## config.mk

```make
export PLATFORM = ihp-sg13g2
export DESIGN_NAME = rggen_bit_field_pulse_source
export DESIGN_NICKNAME = d
export VERILOG_FILES = /design/src/rtl/rggen_bit_field_pulse_source.sv
export SDC_FILE = /design/constraint.sdc
export NUM_CORES = 1
export LEC_CHECK = 0
export BUFFER_PORTS_ARGS = -buffer_cell sg13g2_buf_2
export CAP_MARGIN = 25
export CORE_MARGIN = 22
export CORE_UTILIZATION = 35
export CTS_CLUSTER_DIAMETER = 150
export DETAILED_ROUTE_END_ITERATION = 7
export GPL_TIMING_DRIVEN = 1
export SYNTH_ARGS = -nofsm -noshare
export SYNTH_HDL_FRONTEND = slang
export SYNTH_SLANG_ARGS = --single-unit
```

## constraint.sdc

```tcl
create_clock -name i_clk -period 3.3 [get_ports i_clk]
set_clock_uncertainty 0.15 [all_clocks]
set_input_delay 0.165 -clock i_clk [delete_from_list [all_inputs] [get_ports i_clk]]
set_output_delay 0.165 -clock i_clk [all_outputs]
set_load 0.1 [all_outputs]
```

## src/rtl/rggen_bit_field_pulse_source.sv

```systemverilog
// Software-loaded pulse emitter: a written count N is paid out as N valid/ready
// events, decrementing the field once per accepted event.
module rggen_bit_field_pulse_source #(
  parameter int               WIDTH         = 8,
  parameter logic [WIDTH-1:0] INITIAL_VALUE = {WIDTH{1'b0}},
  parameter int               GAP_WIDTH     = 4,
  parameter bit               USE_ABORT     = 1
) (
  input  logic                 i_clk,
  input  logic                 i_rst_n,
  input  logic                 i_sw_write_valid,
  input  logic                 i_sw_read_valid,
  input  logic [WIDTH-1:0]     i_sw_mask,
  input  logic [WIDTH-1:0]     i_sw_write_data,
  output logic [WIDTH-1:0]     o_sw_read_data,
  output logic [WIDTH-1:0]     o_sw_value,
  input  logic [GAP_WIDTH-1:0] i_gap,
  input  logic                 i_abort,
  output logic                 o_pulse,
  input  logic                 i_ready,
  output logic                 o_busy,
  output logic                 o_done
);

  typedef enum logic [1:0] {
    IDLE = 2'd0,
    SEND = 2'd1,
    GAP  = 2'd2
  } state_e;

  state_e               state_q, state_d;
  logic [WIDTH-1:0]     remaining_q, remaining_d;
  logic [GAP_WIDTH-1:0] gap_q, gap_d;
  logic                 done_q, done_d;

  logic                 handshake;
  logic                 abort;
  logic                 last_pulse;
  logic [WIDTH-1:0]     sw_merged;
  logic                 unused_sw_read;

  // Reads are side-effect free, so the strobe is intentionally not consumed.
  assign unused_sw_read = i_sw_read_valid;

  assign handshake  = (state_q == SEND) && i_ready;
  assign abort      = USE_ABORT && i_abort;
  assign sw_merged  = (remaining_q & ~i_sw_mask) | (i_sw_write_data & i_sw_mask);
  // A software write in the handshake cycle suppresses the decrement, so that
  // pulse cannot be the final one.
  assign last_pulse = (remaining_q == WIDTH'(1)) && !i_sw_write_valid;

  always_comb begin
    state_d     = state_q;
    remaining_d = remaining_q;
    gap_d       = gap_q;
    done_d      = 1'b0;

    case (state_q)
      IDLE: begin
        if (remaining_q != '0) begin
          state_d = SEND;
        end
      end
      SEND: begin
        if (handshake) begin
          if (last_pulse) begin
            state_d = IDLE;
            done_d  = 1'b1;
          end else if (i_gap != '0) begin
            state_d = GAP;
            gap_d   = i_gap;
          end
        end
      end
      GAP: begin
        if (remaining_q == '0) begin
          state_d = IDLE;
          gap_d   = '0;
        end else begin
          gap_d = gap_q - GAP_WIDTH'(1);
          if (gap_q == GAP_WIDTH'(1)) begin
            state_d = SEND;
          end
        end
      end
      default: begin
        state_d = IDLE;
        gap_d   = '0;
      end
    endcase

    if (handshake) begin
      remaining_d = remaining_q - WIDTH'(1);
    end

    if (i_sw_write_valid) begin
      remaining_d = sw_merged;
      if (sw_merged == '0) begin
        state_d = IDLE;
        gap_d   = '0;
        done_d  = 1'b0;
      end
    end

    if (abort) begin
      remaining_d = '0;
      state_d     = IDLE;
      gap_d       = '0;
      done_d      = 1'b0;
    end
  end

  always_ff @(posedge i_clk or negedge i_rst_n) begin
    if (!i_rst_n) begin
      state_q     <= IDLE;
      remaining_q <= INITIAL_VALUE;
      gap_q       <= '0;
      done_q      <= 1'b0;
    end else begin
      state_q     <= state_d;
      remaining_q <= remaining_d;
      gap_q       <= gap_d;
      done_q      <= done_d;
    end
  end

  assign o_pulse        = (state_q == SEND);
  assign o_busy         = (state_q != IDLE);
  assign o_done         = done_q;
  assign o_sw_read_data = remaining_q;
  assign o_sw_value     = remaining_q;

endmodule

```

==> results of run 1 <==
==> synth_stat cells, drive strengths merged <==
cell type / instances
or4: 2
nand4: 3
a21oi: 16
xnor2: 2
nand2: 9
nor4: 6
inv: 8
nand2b: 6
o21ai: 8
dfrbpq: 15
nand3: 4
nor3: 6
mux2: 8
a21o: 2
and2: 3
buf: 11
nor2b: 12
xor2: 2
a22oi: 4
nand3b: 3
a221oi: 2
or2: 3
nor2: 7
==> how the worst min path moves through the flow <==
stage / startpoint / end / slack [ps]
3_3_place_gp: gap_q[3] / gap_q[3] / 180
2_1_floorplan: i_abort / o_sw_read_data[0] / 70
3_5_place_dp: gap_q[3] / gap_q[3] / 190
6_report: i_sw_write_data[6] / o_sw_read_data[6] / 20
4_1_cts: i_sw_write_data[6] / o_sw_read_data[6] / 9
5_1_grt: i_sw_write_data[6] / o_sw_read_data[6] / 8
==> routing by layer <==
metal   part of all wire  global-route usage  vias up
Metal1                 -                   -      596
Metal5                 0                   0        -
Metal2              0.56               0.132      531
Metal3              0.43              0.0723       13
Metal4             0.011                   0        0
==> cells by family after synthesis <==
logic type      after synthesis
simple gates                 64
compound gates               32
buf+inv                      19
flops                        15
mux                           8
xor+xnor                      4
==> critical path, cell delays in order, from the launching register on <==
cell and delay (ps):
dfrbpq_1 260, nor4_2 220, nand4_1 310, nor2b_2 190
a221oi_1 160, a21oi_1 90
==> placed cells by master, fill, tap and decap left out <==
master    netlist  final
buf_2           0     43
a21oi_1        16     16
dfrbpq_1       15     15
nor2b_1        11     11
inv_1           8      9
nand2_1         9      9
o21ai_1         8      8
mux2_1          7      7
nor2_1          7      7
nand2b_1        6      6
nor3_1          6      6
buf_1           9      6
nor4_1          5      5
buf_4           2      5
nand3_1         4      4
a22oi_1         4      4
nand4_1         3      3
nand3b_1        3      3
and2_1          3      3
or4_1           2      2
or2_1           2      2
a221oi_1        2      2
a21o_1          2      2
xnor2_1         2      2
xor2_1          2      2
nor4_2          1      1
mux2_2          1      1
nor2b_2         1      1
or2_2           1      1
==> sequential cells by signal (all words and copies together), names as in the netlist <==
name / cells
gap_q: 4
state_q: 2
o_done: 1
o_sw_read_data: 8
==> layout make-up <==
class                   instances  share of cell area
clock inverters                 1             0.00225
flip-flops and latches         15               0.304
repair buffers                 49               0.179
inverters                       8              0.0180
clock buffers                   5              0.0300
multi-input cells             108               0.466
==> through the flow <==
stage	total power, mW	setup WS [ps]	instance area (um2)	hold WS (ps)
3_3_place_gp	0.483	1860	2340	182
5_1_grt	0.612	1720	2420	8.08
2_1_floorplan	0.441	1740	2000	67.7
6_report	0.583	1780	2420	16.9
3_5_place_dp	0.487	1830	2340	191
4_1_cts	0.587	1800	2420	8.68
==> power by group through the flow <==
stage,clock network [mW],registers [mW],logic (mW)
2_1_floorplan,0,0.314,0.127
3_3_place_gp,0,0.290,0.193
3_5_place_dp,0,0.292,0.195
4_1_cts,0.102,0.289,0.196
5_1_grt,0.112,0.292,0.209
6_report,0.0990,0.290,0.195
==> flow_metrics.env, run 1 <==
export IMPL_syn_avg_cell_area_um2=14.1
export IMPL_synth_top_area_share=0.368
export IMPL_clockRootBuffer="buf_4"
export IMPL_p_clk_frac=0.170
export IMPL_yosysTopAreaCell="dfrbpq_1"
export IMPL_p_int_mw=0.392
export IMPL_reg2reg_from="o_sw_read_data[4]"
export IMPL_drive_gt1_frac=0.280
export IMPL_rsz0062_at_grt="false"
export IMPL_peakVddDrop_mv=1.36
export IMPL_antenna_left=0
export IMPL_synth_compound_area_share=0.158
export IMPL_track_usage=0.0490
export IMPL_cts_setup_buffers=0
export IMPL_start_util=0.369
export IMPL_drtPass1Iterations=4
export IMPL_synthTopCellsByArea="dfrbpq_1, a21oi_1, mux2_1"
export IMPL_vias=1140
export IMPL_drv_fanout=0
export IMPL_worst_slew_pin_slew_ps=280
export IMPL_ys_ff_latch=15
export IMPL_arrival_ps=1420
export IMPL_yosys_area_share_simple=0.303
export IMPL_wl_per_cell_um=25.7
export IMPL_synth_cell_types=28
export IMPL_path_clk_slew_ps=40
export IMPL_cts_resized_gates=0
export IMPL_drt_total_wl_um=4770
export IMPL_maxCapViolations=0
export IMPL_netlist_instances=142
export IMPL_rr_worst_depth=5
export IMPL_seq_power_share=0.496
export IMPL_drv_slew=0
export IMPL_crit_path_end="gap_q[0]"
export IMPL_rrSetupSlack_ps=1780
export IMPL_die_h_um=120
export IMPL_utilization=0.447
export IMPL_grt_start_max_net_pins=9
export IMPL_final_setup_viol_count=0
export IMPL_cellPowerDensity_mw_per_mm2=241
export IMPL_fillers=361
export IMPL_num_nets_final=213
export IMPL_drc=0
export IMPL_instances_no_fill=186
export IMPL_p_comb_frac=0.334
export IMPL_antenna_found_initial=0
export IMPL_grt_pass1_wl_um=7570
export IMPL_cts_buffer_depth=2
export IMPL_min_path_cells=3
export IMPL_grt_overflow_total=0
export IMPL_yosys_warnings=1
export IMPL_p_leak_nw=194
export IMPL_die_w_um=120
export IMPL_hp_class="in -> reg"
export IMPL_placement_rows=19
export IMPL_relSlewSlack=0.888
export IMPL_cp_max_fo=8
export IMPL_p_sw_mw=0.191
export IMPL_viasPerCell=6.13
export IMPL_synth_nets=168
export IMPL_grt_pass1_vias=1185
export IMPL_multi_input_area_mm2=0.00113
export IMPL_drt_iter0_drc=60
export IMPL_metal2_length_um=2690
export IMPL_num_tap_cells=0
export IMPL_yosysSeqAreaShare=0.368
export IMPL_setup_tns_ps=0
export IMPL_area_delta_synth_final_pct=20.9
export IMPL_dp_cells=180
export IMPL_io_pins=45
export IMPL_diodes=0
export IMPL_path_class="reg -> reg"
export IMPL_cts_buffers=5
export IMPL_synth_comb_area_leader="simple AND/OR/NAND/NOR gates"
export IMPL_wl_metal3_um=2030
export IMPL_muxShareOfSynthArea=0.0735
export IMPL_sw_frac_of_total=0.328
export IMPL_core_mm2=0.00541
export IMPL_start_kind="flip-flop"
export IMPL_routed_wl_metal4_um=52
export IMPL_io_buffers=43
export IMPL_hpwl_um=3880
export IMPL_finalCriticalPeriod_ps=1520
export IMPL_synth_xor_area_share=0.0290
export IMPL_hold_violations=0
export IMPL_worstPathRequired_ps=3200
export IMPL_critPathCaptureType="flip-flop"
export IMPL_regToRegEndpoint="gap_q[0]"
export IMPL_seq_area_um2=735
export IMPL_cts_tree="done"
export IMPL_syn_cell_area_mm2=0.00200
export IMPL_status="finished clean"
export IMPL_h_tree_depth=2
export IMPL_fmax_mhz=657
export IMPL_startpoint="o_sw_read_data[4]"
export IMPL_place_gp_congestion=0.538
export IMPL_clock_sinks=15
export IMPL_fin_crit_sh=0.461
export IMPL_postCtsHoldBufs=0
export IMPL_die_area_mm2=0.0143
export IMPL_worstSkewPairLatency_ps=180
(Power assumes the default switching activity.)
==> run 2: changes to the inputs <==
- clock period: 3.3 -> 1.5 ns (I/O delays scaled with it)
==> flow_metrics.env, run 2 (synthesis results as in run 1) <==
export IMPL_status="finished clean"
export IMPL_die_area_mm2=0.0143
export IMPL_cp_common_cell="dlygate4sd3_1"
export IMPL_cts_buffers=5
export IMPL_area_delta_synth_final_pct=31.0
export IMPL_cts_resized_gates=0
export IMPL_placement_rows=19
export IMPL_drv_slew=0
export IMPL_rrSetupSlack_ps=180
export IMPL_track_usage=0.0531
export IMPL_arrival_ps=1280
export IMPL_cts_tree="done"
export IMPL_grt_overflow_total=0
export IMPL_maxCapViolations=0
export IMPL_largest_reg_flops=8
export IMPL_start_kind="input pin"
export IMPL_antenna_left=0
export IMPL_hold_path_startpoint="i_ready"
export IMPL_final_common_cell="buf_2"
export IMPL_setup_tns_ps=0
export IMPL_critPathCaptureType="flip-flop"
export IMPL_h_tree_depth=2
export IMPL_drv_fanout=0
export IMPL_metal2_length_um=2910
export IMPL_io_pins=45
export IMPL_dp_cells=180
export IMPL_io_buffers=43
export IMPL_diodes=0
export IMPL_drive_gt1_frac=0.281
export IMPL_reg2reg_from="o_sw_read_data[4]"
export IMPL_relSlewSlack=0.908
export IMPL_clock_sinks=15
export IMPL_clockRootBuffer="buf_4"
export IMPL_routed_wl_metal4_um=186
export IMPL_rsz0062_at_grt="false"
export IMPL_num_tap_cells=0
export IMPL_fillers=331
export IMPL_worstPathRequired_ps=1420
export IMPL_num_nets_final=224
export IMPL_grt_pass1_wl_um=8180
export IMPL_drt_total_wl_um=5180
export IMPL_final_setup_viol_count=0
export IMPL_viasPerCell=6.23
export IMPL_peakVddDrop_mv=3.14
export IMPL_critPathMaxStageDelay_ps=390
export IMPL_utilization=0.484
export IMPL_min_path_cells=3
export IMPL_grt_start_max_net_pins=9
export IMPL_wl_per_cell_um=26.0
export IMPL_finalCriticalPeriod_ps=1370
export IMPL_cpLargestDelayFamily="buffers and inverters"
export IMPL_die_w_um=120
export IMPL_worstSkewPairLatency_ps=190
export IMPL_regToRegEndpoint="gap_q[0]"
export IMPL_crit_path_top_delay_cell="dlygate4sd3_1"
export IMPL_cp_max_fo=8
export IMPL_vias=1240
export IMPL_drt_iter0_drc=103
export IMPL_wl_metal3_um=2090
export IMPL_p_leak_nw=189
export IMPL_drc=0
export IMPL_total_power_mw=1.34
export IMPL_core_mm2=0.00541
export IMPL_hold_violations=0
export IMPL_final_cell_mix="buf_2, a21oi_1, dfrbpq_1, dlygate4sd3_1, nor2b_1"
export IMPL_start_util=0.369
export IMPL_fin_crit_sh=0.910
export IMPL_place_gp_congestion=0.543
export IMPL_grt_pass1_vias=1259
export IMPL_cts_buffer_depth=2
export IMPL_hpwl_um=4070
export IMPL_worstPathCellList="dlygate4sd3_1 > buf_2 > buf_1 > nand3_1 > dlygate4sd3_1 > a21oi_1"
export IMPL_path_clk_slew_ps=40
export IMPL_antenna_found_initial=0
export IMPL_rr_worst_depth=5
export IMPL_die_h_um=120
export IMPL_drtPass1Iterations=4
export IMPL_fmax_mhz=732
export IMPL_cellPowerDensity_mw_per_mm2=511
export IMPL_path_class="in -> reg"
export IMPL_instances_no_fill=199
export IMPL_hold_path_end="o_done"
export IMPL_worst_slew_pin_slew_ps=230
export IMPL_hp_class="in -> reg"
export IMPL_critPathBufInv=4
run 2: cell types whose count changed in the layout (fill, tap and decap cells not counted), sizes merged:
cell	delta
dlygate4sd3	+11
buf	+2
run 2: per-stage QoR:
| stage | area, um2 | hold WS (ps) | setup slack, ps |
|---|---|---|---|
| detailed placement | 2350 | 108 | 219 |
| finish | 2620 | 17.7 | 134 |
| global route | 2620 | 31.1 | 37.6 |
| CTS | 2620 | 9.88 | 160 |
| floorplan | 2010 | -22.3 | 0.899 |
| global placement | 2350 | 116 | 229 |
run 2: power by group:
part | switching, mW | internal [mW]
Sequential | 0.0385 | 0.598
Combinational | 0.296 | 0.158
Clock | 0.108 | 0.139
run 2: what timing repair did:
item | CTS | global route
hold buffers | 11 | 0
setup buffers | 0 | 0
endpoints found under the hold margin | 17 | 0
run 2: layout make-up:
| type | instances | area, um2 | share of cell area |
|---|---|---|---|
| multi-input combinational | 108 | 1130 | 0.431 |
| sequential | 15 | 740 | 0.283 |
| timing repair buffer | 60 | 613 | 0.234 |
| inverter | 8 | 43.5 | 0.0166 |
| clock inverter | 1 | 5.44 | 0.00208 |
| clock buffer | 7 | 87.1 | 0.0332 |
run 2: per-layer routing:
metal | vias up | global-route usage | part of all wire
Metal5 | - | 0 | 0
Metal4 | 0 | 0 | 0.036
Metal3 | 50 | 0.0769 | 0.40
Metal2 | 568 | 0.144 | 0.56
Metal1 | 622 | - | -
run 2: worst max-delay path by stage:
stage / startpoint / end / slack, ps / depth (start not counted)
4_1_cts: i_sw_write_valid / o_sw_read_data[6] / 160 / 6
3_5_place_dp: state_q[0] / o_sw_read_data[7] / 220 / 6
3_3_place_gp: o_sw_read_data[4] / gap_q[0] / 230 / 5
6_report: i_sw_write_valid / o_sw_read_data[6] / 130 / 6
5_1_grt: state_q[0] / o_sw_read_data[7] / 40 / 6
2_1_floorplan: o_sw_read_data[7] / gap_q[0] / 0.9 / 5
run 2: worst reg2reg max path: stages (launching register included):
cell      delay (ps)
dfrbpq_2         230
nor4_2           220
nand4_1          180
nor2b_2          160
a221oi_1         170
a21oi_1           90
==> run 3: changes to the inputs <==
- PLACE_DENSITY: default -> 0.6
- SETUP_SLACK_MARGIN: default -> 0.2
==> flow_metrics.env, run 3 (synthesis results as in run 1) <==
export IMPL_hpwl_um=3970
export IMPL_die_area_mm2=0.0143
export IMPL_setup_tns_ps=0
export IMPL_grt_pass1_vias=1206
export IMPL_start_kind="flip-flop"
export IMPL_path_class="reg -> reg"
export IMPL_area_delta_synth_final_pct=31.9
export IMPL_start_util=0.369
export IMPL_fmax_mhz=800
export IMPL_io_pins=45
export IMPL_drt_total_wl_um=5040
export IMPL_maxCapViolations=0
export IMPL_clock_sinks=15
export IMPL_antenna_left=0
export IMPL_viasPerCell=5.72
export IMPL_grt_overflow_total=0
export IMPL_drt_iter0_drc=86
export IMPL_cellPowerDensity_mw_per_mm2=502
export IMPL_placement_rows=19
export IMPL_antenna_found_initial=0
export IMPL_cts_tree="done"
export IMPL_die_h_um=120
export IMPL_final_common_cell="buf_2"
export IMPL_status="finished clean"
export IMPL_critPathCaptureType="flip-flop"
export IMPL_final_setup_viol_count=0
export IMPL_num_nets_final=228
export IMPL_drtPass1Iterations=4
export IMPL_peakVddDrop_mv=3.49
export IMPL_h_tree_depth=2
export IMPL_final_cell_mix="buf_2, a21oi_1, buf_1, nor2b_1"
export IMPL_largest_reg_flops=8
export IMPL_clockRootBuffer="buf_4"
export IMPL_diodes=0
export IMPL_cts_buffer_depth=2
export IMPL_worstSkewPairLatency_ps=190
export IMPL_worst_slew_pin_slew_ps=221
export IMPL_dp_cells=182
export IMPL_grt_pass1_wl_um=7830
export IMPL_finalCriticalPeriod_ps=1250
export IMPL_arrival_ps=1160
export IMPL_hold_slack_ps=2.02
export IMPL_path_clk_slew_ps=40
export IMPL_place_gp_congestion=0.531
export IMPL_fin_crit_sh=0.834
export IMPL_cts_buffers=5
export IMPL_worstPathRequired_ps=1410
export IMPL_drv_fanout=0
export IMPL_grt_start_max_net_pins=9
export IMPL_instances_no_fill=202
export IMPL_hold_violations=0
export IMPL_io_buffers=43
export IMPL_cp_max_fo=5
export IMPL_die_w_um=120
export IMPL_vias=1155
export IMPL_total_power_mw=1.32
export IMPL_wl_per_cell_um=25.0
export IMPL_drive_gt1_frac=0.312
export IMPL_num_tap_cells=0
export IMPL_track_usage=0.0510
export IMPL_relSlewSlack=0.912
export IMPL_drv_slew=0
export IMPL_rsz0062_at_grt="true"
export IMPL_drc=0
export IMPL_cts_resized_gates=0
export IMPL_p_leak_nw=186
export IMPL_hp_class="in -> reg"
export IMPL_core_mm2=0.00541
-- run 3: cell count changes in the layout (fill, tap and decap cells not counted) --
cell | previous run | this run
buf_1 | 8 | 11
dfrbpq_1 | 12 | 7
dfrbpq_2 | 3 | 8
buf_2 | 43 | 45
dlygate4sd3_1 | 11 | 9
-- run 3: path summary, 6_finish.rpt --
kind | to | from | cells past startpoint | slack, ps
min in group asynchronous | gap_q[0] | i_rst_n | 2 | 350
setup reg to reg | gap_q[3] | o_sw_read_data[7] | 6 | 250
hold / removal | gap_q[0] | i_gap[0] | 3 | 2
max in group asynchronous | state_q[0] | i_rst_n | 3 | 550
setup / recovery | gap_q[3] | o_sw_read_data[7] | 6 | 250
hold reg to reg | o_sw_read_data[5] | o_sw_read_data[5] | 2 | 210
-- run 3: cell type report --
type	instances	area, um2
repair buffers	64	628
multi-input cells	108	1130
clock buffers	6	79.8
flip-flops and latches	15	749
inverters	8	43.5
fillers	342	2780
clock inverters	1	5.44
-- run 3: critical path, stage by stage (launching register included) --
cell	delay, ps
dfrbpq_2	200
nor4_2	190
nand4_1	160
buf_1	130
nand4_1	80
nand3b_1	120
a21oi_1	90
-- run 3: metrics by stage --
stage	area (um2)	util	setup slack, ps
final	2640	0.487	249
after global routing	2640	0.487	164
after CTS	2630	0.486	204
after detailed placement	2370	0.438	157
after global placement	2370	0.438	225
after floorplan	2020	-	119
-- run 3: power by group --
group          internal, mW  total (mW)  switching, mW
registers             0.601       0.643         0.0418
clock network         0.131       0.226         0.0945
logic                 0.163       0.455          0.292
-- run 3: per-layer routing --
layer | wire length, um | GRT usage | vias to the layer above
Metal2 | 2990 | 0.139 | 515
Metal5 | 0 | 0 | -
Metal1 | - | - | 628
Metal3 | 2000 | 0.0716 | 12
Metal4 | 48 | 0.00304 | 0
-- run 3: what timing repair did --
item                       CTS  global route
hold endpoints to repair    11             0
setup buffers                3             1
setup endpoints to repair    5             7
hold buffers                 9             0
pin swaps                    2             1
